<file path="src/rtl/axi256_burst_master.sv">
// Single-outstanding AXI4 INCR burst initiator for the 256-bit DDR port.
// Turns one client command into an address phase, its data beats and a completion pulse.
module axi256_burst_master #(
    parameter int ADDR_W = 32,
    parameter int DATA_W = 256
) (
    input  logic                  clk_i,
    input  logic                  rst_n_i,
    input  logic                  cmd_valid_i,
    output logic                  cmd_ready_o,
    input  logic                  cmd_wr_i,
    input  logic [ADDR_W-1:0]     cmd_addr_i,
    input  logic [7:0]            cmd_len_i,
    input  logic                  wr_valid_i,
    input  logic [DATA_W-1:0]     wr_data_i,
    input  logic [DATA_W/8-1:0]   wr_strb_i,
    output logic                  wr_ready_o,
    output logic                  rd_valid_o,
    output logic [DATA_W-1:0]     rd_data_o,
    input  logic                  rd_ready_i,
    output logic                  done_o,
    output logic                  err_o,
    output logic                  outport_awvalid_o,
    input  logic                  outport_awready_i,
    output logic [ADDR_W-1:0]     outport_awaddr_o,
    output logic [7:0]            outport_awlen_o,
    output logic                  outport_wvalid_o,
    input  logic                  outport_wready_i,
    output logic [DATA_W-1:0]     outport_wdata_o,
    output logic [DATA_W/8-1:0]   outport_wstrb_o,
    output logic                  outport_wlast_o,
    input  logic                  outport_bvalid_i,
    output logic                  outport_bready_o,
    input  logic [1:0]            outport_bresp_i,
    output logic                  outport_arvalid_o,
    input  logic                  outport_arready_i,
    output logic [ADDR_W-1:0]     outport_araddr_o,
    output logic [7:0]            outport_arlen_o,
    input  logic                  outport_rvalid_i,
    output logic                  outport_rready_o,
    input  logic [DATA_W-1:0]     outport_rdata_i,
    input  logic [1:0]            outport_rresp_i,
    input  logic                  outport_rlast_i
);

    typedef enum logic [2:0] {S_IDLE, S_AW, S_W, S_B, S_AR, S_R} state_t;

    state_t              state_q, state_d;
    logic [ADDR_W-1:0]   addr_q;
    logic [7:0]          len_q;
    logic [7:0]          cnt_q;
    logic                rerr_q;
    logic                done_q;
    logic                err_q;

    // Bursts must stay inside one 4KB page: 32-byte beat index plus len may not pass 127.
    logic [8:0] page_end;
    logic       cross_4k;
    assign page_end = {2'b00, cmd_addr_i[11:5]} + {1'b0, cmd_len_i};
    assign cross_4k = page_end > 9'd127;

    logic last_beat, w_hs, r_hs, beat_err;
    assign last_beat = (cnt_q == len_q);
    assign w_hs      = outport_wvalid_o & outport_wready_i;
    assign r_hs      = outport_rvalid_i & outport_rready_o;
    assign beat_err  = (outport_rresp_i != 2'b00) || (outport_rlast_i && !last_beat) ||
                       (last_beat && !outport_rlast_i);

    assign done_o           = done_q;
    assign err_o            = err_q;
    assign outport_awaddr_o = addr_q;
    assign outport_araddr_o = addr_q;
    assign outport_awlen_o  = len_q;
    assign outport_arlen_o  = len_q;

    always_ff @(posedge clk_i or negedge rst_n_i) begin
        if (!rst_n_i) state_q <= S_IDLE;
        else          state_q <= state_d;
    end

    always_comb begin
        state_d           = state_q;
        cmd_ready_o       = 1'b0;
        outport_awvalid_o = 1'b0;
        outport_arvalid_o = 1'b0;
        outport_wvalid_o  = 1'b0;
        outport_wdata_o   = '0;
        outport_wstrb_o   = '0;
        outport_wlast_o   = 1'b0;
        wr_ready_o        = 1'b0;
        outport_bready_o  = 1'b0;
        outport_rready_o  = 1'b0;
        rd_valid_o        = 1'b0;
        rd_data_o         = '0;
        case (state_q)
            S_IDLE: begin
                cmd_ready_o = 1'b1;
                if (cmd_valid_i && !cross_4k) state_d = cmd_wr_i ? S_AW : S_AR;
            end
            S_AW: begin
                outport_awvalid_o = 1'b1;
                if (outport_awready_i) state_d = S_W;
            end
            S_W: begin
                outport_wvalid_o = wr_valid_i;
                outport_wdata_o  = wr_data_i;
                outport_wstrb_o  = wr_strb_i;
                outport_wlast_o  = last_beat;
                wr_ready_o       = outport_wready_i;
                if (wr_valid_i && outport_wready_i && last_beat) state_d = S_B;
            end
            S_B: begin
                outport_bready_o = 1'b1;
                if (outport_bvalid_i) state_d = S_IDLE;
            end
            S_AR: begin
                outport_arvalid_o = 1'b1;
                if (outport_arready_i) state_d = S_R;
            end
            S_R: begin
                rd_valid_o       = outport_rvalid_i;
                rd_data_o        = outport_rdata_i;
                outport_rready_o = rd_ready_i;
                if (outport_rvalid_i && rd_ready_i && (outport_rlast_i || last_beat))
                    state_d = S_IDLE;
            end
            default: state_d = S_IDLE;
        endcase
    end

    always_ff @(posedge clk_i or negedge rst_n_i) begin
        if (!rst_n_i) begin
            addr_q <= '0;
            len_q  <= '0;
            cnt_q  <= '0;
            rerr_q <= 1'b0;
            done_q <= 1'b0;
            err_q  <= 1'b0;
        end else begin
            done_q <= 1'b0;
            err_q  <= 1'b0;
            case (state_q)
                S_IDLE: if (cmd_valid_i) begin
                    addr_q <= cmd_addr_i & ~{{(ADDR_W-5){1'b0}}, 5'h1f};
                    len_q  <= cmd_len_i;
                    rerr_q <= 1'b0;
                    if (cross_4k) begin
                        done_q <= 1'b1;
                        err_q  <= 1'b1;
                    end
                end
                S_AW: if (outport_awready_i) cnt_q <= '0;
                S_AR: if (outport_arready_i) cnt_q <= '0;
                S_W:  if (w_hs) cnt_q <= cnt_q + 8'd1;
                S_B: if (outport_bvalid_i) begin
                    done_q <= 1'b1;
                    err_q  <= (outport_bresp_i != 2'b00);
                end
                S_R: if (r_hs) begin
                    cnt_q  <= cnt_q + 8'd1;
                    rerr_q <= rerr_q | beat_err;
                    if (outport_rlast_i || last_beat) begin
                        done_q <= 1'b1;
                        err_q  <= rerr_q | beat_err;
                    end
                end
                default: ;
            endcase
        end
    end

endmodule

</file>
<file path="config.mk">
export PLATFORM = ihp-sg13g2
export DESIGN_NAME = axi256_burst_master
export DESIGN_NICKNAME = d
export VERILOG_FILES = /design/src/rtl/axi256_burst_master.sv
export SDC_FILE = /design/constraint.sdc
export NUM_CORES = 1
export LEC_CHECK = 0
export ABC_AREA = 1
export BUFFER_PORTS_ARGS = -buffer_cell sg13g2_buf_2
export CAP_MARGIN = 20
export CORE_AREA = 18 18 409 412
export DETAILED_ROUTE_END_ITERATION = 10
export DIE_AREA = 0 0 427 430
export SLEW_MARGIN = 20
export SYNTH_ARGS = -nofsm -noshare
export SYNTH_HDL_FRONTEND = slang
export SYNTH_SLANG_ARGS = --single-unit
</file>
<file path="constraint.sdc">
create_clock -name clk_i -period 2.95 [get_ports clk_i]
set_input_delay 0.885 -clock clk_i [delete_from_list [all_inputs] [get_ports clk_i]]
set_output_delay 0.885 -clock clk_i [all_outputs]
set_load 0.1 [all_outputs]
</file>
======== Yosys cells after proc, flatten, opt, wreduce, memory -nomap -nowiden ========
Cells that the tools add are included.
word-level totals
  ROM bits ................................ 0
  register bits ........................... 49
  memories ................................ 0
  latch bits .............................. 0
  input port bits ......................... 600
  output and inout bits ................... 635
  RAM bits ................................ 0
operators by class
  order comparisons ....................... 1
  div/mod/pow operators ................... 0
  mux-type cells .......................... 38
  add/subtract/negate cells ............... 2
  multiply operators ...................... 0
  shift operators ......................... 0
  reductions and logical operators ........ 22
  bitwise gates (word level) .............. 3
  eq/ne operators ......................... 15
operators with widths
  operator                                                                          number
  256-bit 2-to-1 mux                                                                2
  32-bit 2-to-1 mux                                                                 1
  8-bit 2-to-1 mux                                                                  4
  8-bit case mux with 4 select lines                                                1
  3-bit 2-to-1 mux                                                                  7
  1-bit 2-to-1 mux                                                                  19
  2-bit inequality test (second input constant)                                     9
  3-bit case mux with 6 select lines                                                1
  7-bit by 8-bit adder with 9-bit output                                            1
  9-bit by 7-bit greater-than comparator with 1-bit output (second input constant)  1
  8-bit by 1-bit adder with 8-bit output (second input constant)                    1
  8-bit equality test                                                               1
  1-bit logical AND                                                                 7
  3-bit by 2-bit equality test with 1-bit output (second input constant)            2
  3-bit equality test (second input constant)                                       2
  1-bit case mux with 3 select lines                                                2
  6-bit AND reduction                                                               1
  2-bit nonzero test                                                                3
  5-bit AND reduction                                                               1
  4-bit nonzero test                                                                1
  3-bit by 1-bit equality test with 1-bit output (second input constant)            1
  1-bit logical NOT                                                                 3
  3-bit logical NOT                                                                 1
  1-bit logical OR                                                                  3
  other kinds (5)                                                                   6

======== Depth between registers and ports, before layout ========
Gate-level depths: netlist (run 1).
  depth in word-level cells ............... 9
  mapped depth ............................ 14
  depth with buffers taken out ............ 14

======== Worst setup path after synthesis (run 1) ========
Ideal clock, no wire load.
  path type ............................... input to output
  from .................................... in rd_ready_i
  to ...................................... out outport_rready_o
  data arrival time ....................... 1,538 ps
  stages on the path ...................... 1
  setup slack ............................. 527 ps
  data required time ...................... 2,065 ps
  cells stage by stage .................... nor2b_1
on the way
  cells in the longest elaborated chain, start to end .. 1
ends and longest elaborated chain
  element             RTL line  text
  start: declaration  20        input logic rd_ready_i,
  1-bit 2-to-1 mux    95        case (state_q)
  end: declaration    40        output logic outport_rready_o,
Every way passes these cells.

======== Final worst setup path (run 1) ========
  from .................................... reg state_q[2]
  to ...................................... out outport_wdata_o[147]
on the way
  cells in the longest elaborated chain, start to end .. 2
ends and longest elaborated chain
  element                                         RTL line  text
  start: declaration                              48        state_t state_q, state_d;
  start signal: assignment                        78        else state_q <= state_d;
  3-bit by 2-bit equality test with 1-bit output  95
  256-bit 2-to-1 mux                              95
  end: declaration                                29        output logic [DATA_W-1:0] outport_wdata_o,
Every way passes these cells.

==> results of run 1 <==
power by group:
group	switching, W	internal (W)
sequential	0.000206	0.00130
combinational	0.00695	0.00174
clock	0.000268	0.000452
metal layers:
| metal | routed length (um) | vias to the layer above | track usage, % | share of wire [%] |
|---|---|---|---|---|
| Metal4 | 3640 | 48 | 0.251 | 2.1 |
| Metal1 | - | 5207 | - | - |
| Metal2 | 92600 | 5878 | 28.6 | 53 |
| Metal3 | 77200 | 365 | 18.8 | 44 |
| Metal5 | 1150 | - | 0.198 | 0.66 |
logic make-up (layout without fill, tap and decap cells):
family          Yosys count  count (layout)
flops                    49              49
buf+inv                 141            1388
xor+xnor                  9               9
other cells               1              18
mux                      27              27
compound gates           30              30
simple gates            641             641
layout make-up:
class / instances / area [sq um] / area share (%)
multi-input combinational: 707 / 6680 / 29.2
inverter: 30 / 178 / 0.777
sequential: 49 / 2400 / 10.5
clock buffer: 9 / 408 / 1.79
clock inverter: 7 / 38.1 / 0.167
tie: 10 / 72.6 / 0.317
antenna: 8 / 43.5 / 0.190
timing repair buffer: 1342 / 13100 / 57.1
worst max-delay path: cells and delay by family, from the launching register on:
kind                   cells  cell delay, ns
DFF                        1            0.23
and+or+nand+nor            3            0.28
buffers and inverters      7            1.10
registers in the layout (all words and copies together), names as in the netlist:
register	count
err_o	1
done_o	1
cnt_q	8
outport_arlen_o	8
outport_araddr_o	27
rerr_q	1
state_q	3
worst min-delay path by stage:
stage | start | end | slack, ns
after global routing | rerr_q | rerr_q | 0.33
after floorplan | rerr_q | rerr_q | 0.28
after detailed placement | rerr_q | rerr_q | 0.31
after CTS | rerr_q | rerr_q | 0.32
final | cnt_q[2] | cnt_q[2] | 0.32
after global placement | rerr_q | rerr_q | 0.29
cell usage after synthesis, types with 2 or more instances:
master and instances:
nor3_2 4, nor2_2 6, nand2_2 5, nor3_1 2, nand4_1 2, buf_4 3
nand3_1 8, nor2b_1 546, a21o_1 2, xnor2_1 5, dfrbpq_1 49, buf_2 2
xor2_1 4, nand2b_1 5, o21ai_1 15, inv_2 2, buf_1 105, nand2_1 43
inv_4 2, inv_1 26, mux2_1 27, nor2_1 18, a21oi_1 12
through the flow:
step | cell area [sq um] | cells | setup slack [ns]
6_report | 22900 | 2162 | 0.286
5_1_grt | 22900 | 2162 | 0.0488
4_1_cts | 22800 | 2154 | 0.191
3_5_place_dp | 22400 | 2138 | 0.451
3_3_place_gp | 22400 | 2138 | 0.491
2_1_floorplan | 10200 | 907 | 0.527
==> results.sh, run 1 <==
export IMPL_cts_hold_buf=0
export IMPL_clkSlewWorstSetupHoldPaths_ns=0.03
export IMPL_numPortBuffers=1219
export IMPL_hpwlAfterDp_mm=167
export IMPL_cp_startpoint="state_q[2]"
export IMPL_drc=0
export IMPL_arrival_ns=1.78
export IMPL_cp_end_kind="output port"
export IMPL_firstDrtPassIters=4
export IMPL_path_max_fanout=8
export IMPL_slew_violations=0
export IMPL_clock_fmax_mhz=375
export IMPL_worstSetupPathType="flip-flop to output port"
export IMPL_final_common_cell="buf_2"
export IMPL_fillers=11462
export IMPL_synth_ff_type="dfrbpq_1"
export IMPL_clock_path_buffers=2
export IMPL_syn_inst=898
export IMPL_netlist_top_cells_area="nor2b_1 (49%), dfrbpq_1 (24%), buf_1 (7.5%)"
export IMPL_rsz0062_at_grt="false"
export IMPL_hold_violations=0
export IMPL_cts_setup_buffers=0
export IMPL_layout_drive_gt1_share_pct=58.3
export IMPL_rows=103
export IMPL_cp_cell_sequence="inv_4 > nand2_2 > nor2_2 > inv_1 > buf_8 > buf_1 > buf_1 > buf_1 > nor2b_1 > buf_2"
export IMPL_synth_yosys_warnings=1
export IMPL_status="completed"
export IMPL_ios=1235
export IMPL_cp_slowest_stage_delay_ns=0.23
export IMPL_synthSimpleGateAreaFrac_pct=57.1
export IMPL_die_x_um=427
export IMPL_die_area_sq_um=184000
export IMPL_htreeDepth=3
export IMPL_cts_made_buffers=9
export IMPL_finalPower_w=0.0109
export IMPL_crit_top_cell="buf_1"
export IMPL_start_util_pct=6.64
export IMPL_yosysSeqAreaShare_pct=23.7
export IMPL_reg2reg_from="state_q[0]"
export IMPL_gr_usage_all_layers_pct=11.7
export IMPL_power_density_nw_per_um2=477
export IMPL_drt_total_wl_mm=175
export IMPL_ys_ff_latch=49
export IMPL_critical_path_required_ns=2.07
export IMPL_syn2layout_area_growth_pct=126
export IMPL_cts_resized=0
export IMPL_timing_final_crit_share_pct=90.3
export IMPL_maxSlewHeadroom_pct=86.5
export IMPL_yosysUniqueCellTypes=28
export IMPL_die_h_um=430
export IMPL_worst_pin_slew_ns=0.339
export IMPL_synth_top_cell_by_area="nor2b_1"
export IMPL_grt_max_degree=9
export IMPL_synth_comb_area_leader="simple AND/OR/NAND/NOR gates"
export IMPL_maxCapViolCount=0
export IMPL_nNetsFinal=2749
export IMPL_fin_crit_ns=2.66
export IMPL_setup_tns_ns=0
export IMPL_clock_sinks=49
export IMPL_synth_area_per_cell_sq_um=11.3
export IMPL_setup_viol=0
export IMPL_synthMuxAreaShare_pct=4.85
export IMPL_ant_nets=0
export IMPL_synth_area_sq_um=10100
export IMPL_cts_tree="built"
export IMPL_rr_worst_depth=13
export IMPL_critPathSlowestCell="dfrbpq_1"
export IMPL_hold_slack_ns=0.322
export IMPL_final_util_pct=15.0
export IMPL_r2r_slack_ns=1.23
export IMPL_wl_per_cell_um=80.7
export IMPL_coreArea_sq_um=152000
export IMPL_skew_ns=0.00694
export IMPL_reg2reg_to="cnt_q[5]"
export IMPL_crit_path_start_kind="flip-flop"
export IMPL_gr_total_overflow=0
export IMPL_clkLatencyLatePin_ns=0.18
export IMPL_leakage_nw=8220
export IMPL_drt_first_iter_violations=904
export IMPL_hp_class="flip-flop to flip-flop"
export IMPL_grt_antenna_before_repair=39
export IMPL_hold_depth=2
export IMPL_synth_top_area_share_pct=49.0
export IMPL_cts_root_buf="buf_16"
export IMPL_cp_endpoint="outport_wdata_o[147]"
export IMPL_nWellTaps=0
export IMPL_fanout_violations=0
export IMPL_grt_first_pass_wirelength_mm=199
export IMPL_place_congestion=0.714
export IMPL_viasPerCell=5.32
export IMPL_vias=11498
export IMPL_ir_drop_mv=6.12
export IMPL_yosys_area_share_xor_xnor_pct=1.29
export IMPL_final_cell_mix="buf_2 (1,191), nor2b_1 (546), buf_1 (115)"
export IMPL_grt_pass1_vias=11451
export IMPL_synth_compound_area_share_pct=2.78
Note: power is estimated with default switching activity, not from simulation.
==> run 2, diff against run 1 <==
--- a/config.mk
+++ b/config.mk
@@ -9,6 +9,7 @@
 export BUFFER_PORTS_ARGS = -buffer_cell sg13g2_buf_2
 export CAP_MARGIN = 20
 export CORE_AREA = 18 18 409 412
+export CTS_BUF_LIST = sg13g2_buf_4
 export DETAILED_ROUTE_END_ITERATION = 10
 export DIE_AREA = 0 0 427 430
 export SLEW_MARGIN = 20
==> results.sh, run 2 (same netlist as run 1, synthesis figures left out) <==
export IMPL_fin_crit_ns=2.71
export IMPL_crit_top_cell="buf_1"
export IMPL_cts_hold_buf=0
export IMPL_reg2reg_to="cnt_q[5]"
export IMPL_fin_ws_ns=0.237
export IMPL_nNetsFinal=2749
export IMPL_placed_cells=2138
export IMPL_rr_worst_depth=13
export IMPL_min_to="cnt_q[2]"
export IMPL_grt_max_degree=9
export IMPL_numPortBuffers=1219
export IMPL_cts_tree="built"
export IMPL_ios=1235
export IMPL_nWellTaps=0
export IMPL_seq_area_sq_um=2400
export IMPL_maxCapViolCount=0
export IMPL_grt_pass1_vias=11450
export IMPL_vias=11493
export IMPL_start_util_pct=6.64
export IMPL_die_x_um=427
export IMPL_syn2layout_area_growth_pct=124
export IMPL_stdcell_count=2164
export IMPL_ir_drop_mv=6.50
export IMPL_metal3WireLength_mm=77.2
export IMPL_drc=0
export IMPL_grt_first_pass_wirelength_mm=199
export IMPL_drt_first_iter_violations=925
export IMPL_drt_total_wl_mm=175
export IMPL_viasPerCell=5.31
export IMPL_cts_root_buf="buf_4"
export IMPL_setup_tns_ns=0
export IMPL_clock_fmax_mhz=369
export IMPL_clock_sinks=49
export IMPL_place_congestion=0.714
export IMPL_arrival_ns=1.83
export IMPL_hold_depth=2
export IMPL_coreArea_sq_um=152000
export IMPL_setup_viol=0
export IMPL_r2r_slack_ns=1.21
export IMPL_critPathSlowestCell="dfrbpq_1"
export IMPL_path_max_fanout=8
export IMPL_cp_end_kind="output port"
export IMPL_clock_path_buffers=2
export IMPL_firstDrtPassIters=5
export IMPL_die_h_um=430
export IMPL_htreeDepth=3
export IMPL_cts_made_buffers=9
export IMPL_fillers=11479
export IMPL_slew_violations=0
export IMPL_cp_top_family="buffers and inverters"
export IMPL_leakage_nw=8220
export IMPL_multi_input_area_sq_um=6680
export IMPL_maxSlewHeadroom_pct=86.5
export IMPL_gr_total_overflow=0
export IMPL_timing_final_crit_share_pct=92.0
export IMPL_wl_metal4_mm=3.82
export IMPL_critical_path_required_ns=2.07
export IMPL_crit_path_start_kind="flip-flop"
export IMPL_skew_ns=0.0324
export IMPL_grt_antenna_before_repair=39
export IMPL_cp_num_buf_inv=7
export IMPL_clkLatencyLatePin_ns=0.28
export IMPL_rsz0062_at_grt="false"
export IMPL_hp_start="cnt_q[2]"
export IMPL_hpwlAfterDp_mm=167
export IMPL_gr_usage_all_layers_pct=11.7
export IMPL_worstSetupPathType="flip-flop to output port"
export IMPL_worst_pin_slew_ns=0.339
export IMPL_hold_violations=0
export IMPL_cp_slowest_stage_delay_ns=0.25
export IMPL_ant_nets=0
export IMPL_final_cell_mix="buf_2 (1,183), nor2b_1 (546), buf_1 (113)"
export IMPL_reg2reg_from="state_q[0]"
export IMPL_rows=103
export IMPL_layout_drive_gt1_share_pct=58.4
export IMPL_wl_metal2_mm=92.4
export IMPL_hp_class="flip-flop to flip-flop"
export IMPL_clkSlewWorstSetupHoldPaths_ns=0.06
export IMPL_final_util_pct=14.9
export IMPL_final_common_cell="buf_2"
export IMPL_die_area_sq_um=184000
export IMPL_cp_cell_sequence="inv_4 > nand2_2 > nor2_2 > inv_1 > buf_8 > buf_1 > buf_1 > buf_1 > nor2b_1 > buf_2"
export IMPL_wl_per_cell_um=80.6
export IMPL_pre_cts_ws_ns=0.451
export IMPL_status="completed"
export IMPL_fanout_violations=0
export IMPL_largest_register_ffs=27
export IMPL_power_density_nw_per_um2=465
## run 2: changes by cell type in the layout (fill, tap and decap cells not counted)
| cell | before | now |
|---|---|---|
| buf_4 | 0 | 19 |
| buf_16 | 35 | 26 |
| buf_2 | 1191 | 1183 |
| antennanp | 8 | 10 |
| buf_1 | 115 | 113 |
## run 2: area by class of cell
class | instances | area share (%)
inverters | 30 | 0.785
multi-input cells | 707 | 29.5
tie cells | 10 | 0.320
diodes | 10 | 0.240
repair buffers | 1342 | 57.9
clock inverters | 7 | 0.168
flip-flops and latches | 49 | 10.6
clock buffers | 9 | 0.576
## run 2: repair_timing
action | in CTS | in global routing
endpoints found under the setup margin | 0 | 29
resized for setup | 0 | 12
setup buffers | 0 | 0
## run 2: where the power goes
part / internal, W / total [W] / switching, W
Combinational: 0.00175 / 0.00869 / 0.00694
Sequential: 0.00129 / 0.00149 / 0.000205
Clock: 0.000121 / 0.000346 / 0.000217
Total: 0.00315 / 0.0105 / 0.00736
## run 2: worst max path at each step
stage / from / endpoint / slack [ns] / depth (start not counted)
after global routing: state_q[2] / outport_wdata_o[151] / 0.03 / 10
after floorplan: rd_ready_i / outport_rready_o / 0.53 / 1
after CTS: state_q[2] / outport_wdata_o[147] / 0.11 / 10
after global placement: state_q[2] / outport_wdata_o[162] / 0.49 / 10
after detailed placement: state_q[2] / outport_wdata_o[147] / 0.45 / 10
final: state_q[2] / outport_wdata_o[199] / 0.24 / 10
## run 2: stage by stage
step           total power [W]  hold WS [ns]  area (sq um)
2_1_floorplan          0.00770         0.277         10200
3_3_place_gp            0.0102         0.293         22400
3_5_place_dp            0.0102         0.311         22400
4_1_cts                 0.0106         0.329         22500
5_1_grt                 0.0109         0.346         22700
6_report                0.0105         0.330         22700
## run 2: layer usage
layer / vias up / part of all wire [%] / global-route usage, %
Metal5: - / 0.64 / 0.198
Metal4: 52 / 2.2 / 0.251
Metal3: 362 / 44 / 18.8
Metal2: 5870 / 53 / 28.6
Metal1: 5209 / - / -
## run 2: tightest hold or removal path, stage by stage, from the launching register on
cell and delay [ns]:
dfrbpq_1 0.20, inv_1 0.05, a21oi_1 0.06
==> run 3, diff against run 2 <==
--- a/config.mk
+++ b/config.mk
@@ -5,11 +5,11 @@
 export SDC_FILE = /design/constraint.sdc
 export NUM_CORES = 1
 export LEC_CHECK = 0
-export ABC_AREA = 1
 export BUFFER_PORTS_ARGS = -buffer_cell sg13g2_buf_2
 export CAP_MARGIN = 20
 export CORE_AREA = 18 18 409 412
 export CTS_BUF_LIST = sg13g2_buf_4
+export CTS_CLUSTER_DIAMETER = 200
 export DETAILED_ROUTE_END_ITERATION = 10
 export DIE_AREA = 0 0 427 430
 export SLEW_MARGIN = 20
==> results.sh, run 3 <==
export IMPL_fin_crit_ns=2.64
export IMPL_cp_endpoint="rd_data_o[174]"
export IMPL_status="completed"
export IMPL_clkSlewWorstSetupHoldPaths_ns=0.05
export IMPL_cts_resized=0
export IMPL_start_util_pct=6.85
export IMPL_crit_path_start_kind="flip-flop"
export IMPL_cp_end_kind="output port"
export IMPL_critPathSlowestCell="dfrbpq_1"
export IMPL_cts_tree="built"
export IMPL_critical_path_required_ns=2.07
export IMPL_nNetsFinal=2719
export IMPL_stdcell_count=2130
export IMPL_hold_slack_ns=0.300
export IMPL_crit_top_cell="buf_1"
export IMPL_cp_depth=7
export IMPL_leakage_nw=8100
export IMPL_ant_nets=0
export IMPL_fanout_violations=0
export IMPL_rows=103
export IMPL_synth_area_per_cell_sq_um=11.8
export IMPL_clkLatencyLatePin_ns=0.24
export IMPL_clock_path_buffers=2
export IMPL_grt_antenna_before_repair=39
export IMPL_drc=0
export IMPL_r2r_slack_ns=1.09
export IMPL_clock_sinks=49
export IMPL_gr_usage_all_layers_pct=11.6
export IMPL_coreArea_sq_um=152000
export IMPL_arrival_ns=1.75
export IMPL_fin_area_sq_um=26900
export IMPL_dpl_cell_area_sq_um=26700
export IMPL_fillers=11219
export IMPL_rr_worst_depth=10
export IMPL_syn2layout_area_growth_pct=158
export IMPL_final_cell_mix="buf_2 (1,052), and2_1 (555), buf_16 (129)"
export IMPL_reg2reg_from="state_q[1]"
export IMPL_drt_first_iter_violations=798
export IMPL_nWellTaps=0
export IMPL_path_max_fanout=8
export IMPL_cts_root_buf="buf_4"
export IMPL_power_density_nw_per_um2=606
export IMPL_worst_pin_slew_ns=0.464
export IMPL_placed_cells=2108
export IMPL_hp_class="flip-flop to flip-flop"
export IMPL_netlist_top_cells_area="and2_1 (48%), dfrbpq_1 (23%), mux2_1 (5.7%)"
export IMPL_synth_top_area_share_pct=48.4
export IMPL_layout_drive_gt1_share_pct=58.9
export IMPL_synth_most_common_cell="and2_1"
export IMPL_yosysUniqueCellTypes=34
export IMPL_p_sw_w=0.0109
export IMPL_hp_start="rerr_q"
export IMPL_reg2reg_to="state_q[2]"
export IMPL_slew_violations=0
export IMPL_hpwlAfterDp_mm=165
export IMPL_seq_power_share_pct=9.3
export IMPL_clock_fmax_mhz=379
export IMPL_intPower_w=0.00535
export IMPL_comb_power_share_pct=89.0
export IMPL_maxCapViolCount=0
export IMPL_clkPwrFrac_pct=1.8
export IMPL_cts_hold_buf=0
export IMPL_ios=1235
export IMPL_die_x_um=427
export IMPL_maxSlewHeadroom_pct=81.5
export IMPL_yosysSeqAreaShare_pct=23.0
export IMPL_place_congestion=0.677
export IMPL_vias=11325
export IMPL_cp_cell_sequence="nor2b_2 > and2_2 > buf_1 > buf_1 > buf_1 > and2_1 > buf_2"
export IMPL_cts_made_buffers=9
export IMPL_synth_yosys_warnings=1
export IMPL_htreeDepth=3
export IMPL_die_area_sq_um=184000
export IMPL_synth_common_cells="and2_1 (556), buf_1 (59), buf_2 (50)"
export IMPL_grt_max_degree=9
export IMPL_synth_ff_type="dfrbpq_1"
export IMPL_setup_viol=0
export IMPL_synth_area_sq_um=10400
export IMPL_grt_first_pass_wirelength_mm=199
export IMPL_synth_top_cell_by_area="and2_1"
export IMPL_viasPerCell=5.32
export IMPL_wl_metal2_mm=88.8
export IMPL_final_common_cell="buf_2"
export IMPL_finalPower_w=0.0163
export IMPL_wl_metal4_mm=1.97
export IMPL_cp_startpoint="state_q[0]"
export IMPL_timing_final_crit_share_pct=89.4
export IMPL_cts_setup_buffers=0
export IMPL_gr_total_overflow=0
export IMPL_cp_num_buf_inv=4
export IMPL_grt_pass1_vias=11681
export IMPL_numPortBuffers=1219
export IMPL_cp_top_family="buffers and inverters"
export IMPL_largest_register_ffs=27
export IMPL_wl_per_cell_um=81.0
export IMPL_rsz0062_at_grt="false"
export IMPL_switching_share_pct=67.1
export IMPL_ys_ff_latch=49
export IMPL_drt_total_wl_mm=173
export IMPL_setup_tns_ns=0
export IMPL_hold_violations=0
export IMPL_firstDrtPassIters=5
export IMPL_ir_drop_mv=10.6
export IMPL_skew_ns=0.00632
export IMPL_worstSetupPathType="flip-flop to output port"
export IMPL_cp_slowest_stage_delay_ns=0.27
export IMPL_syn_inst=881
export IMPL_metal3WireLength_mm=81.2
export IMPL_die_h_um=430
run 3: logic make-up (layout without fill, tap and decap cells):
| group | Yosys count | count (layout) | synth area share [%] |
|---|---|---|---|
| other | 1 | 16 | 0.0697 |
| xor gates and xnor gates | 11 | 11 | 1.53 |
| buffers and inverters | 128 | 1362 | 11.8 |
| AOI/OAI and AO/OA | 33 | 33 | 3.17 |
| and+or+nand+nor | 626 | 626 | 54.7 |
| muxes | 33 | 33 | 5.75 |
| DFF | 49 | 49 | 23.0 |
run 3: per-stage QoR:
stage,util [%],worst slack [ns]
global route,17.6,0.138
detailed placement,17.5,0.396
CTS,17.6,0.119
floorplan,-,0.557
finish,17.7,0.312
global placement,17.5,0.442
run 3: per-layer routing:
layer / vias to the layer above / GRT usage [%] / share of wire, %
Metal2: 5765 / 26.7 / 51
Metal4: 64 / 0.239 / 1.1
Metal5: - / 0.00184 / 0.37
Metal1: 5156 / - / -
Metal3: 340 / 20.1 / 47
run 3: layout make-up:
type / instances / area (sq um) / share of cell area (%)
Inverter: 6 / 32.7 / 0.122
Multi-Input combinational cell: 703 / 6790 / 25.3
Antenna cell: 6 / 32.7 / 0.122
Timing Repair Buffer: 1340 / 17400 / 64.7
Clock inverter: 7 / 38.1 / 0.142
Clock buffer: 9 / 131 / 0.486
Tie cell: 10 / 72.6 / 0.270
Sequential cell: 49 / 2400 / 8.94
run 3: worst min path at each step:
stage          slack, ns  endpoint  cells after the start
6_report            0.30    rerr_q                      2
3_5_place_dp        0.28    rerr_q                      2
4_1_cts             0.29    rerr_q                      2
2_1_floorplan       0.26    rerr_q                      2
3_3_place_gp        0.28    rerr_q                      2
5_1_grt             0.32    rerr_q                      2
run 3: worst register-to-register path: cells and delay by family (launching register included):
family | cells | stage delay [ns]
compound gates | 3 | 0.55
buf+inv | 4 | 0.57
flops | 1 | 0.21
simple gates | 3 | 0.39
run 3: power groups by stage:
stage	Combinational, W	Clock (W)	Sequential, W
after floorplan	0.00879	0	0.00227
after global placement	0.0144	0	0.00152
after detailed placement	0.0145	0	0.00153
after CTS	0.0145	0.000284	0.00151
after global routing	0.0149	0.000314	0.00154
final	0.0145	0.000287	0.00151
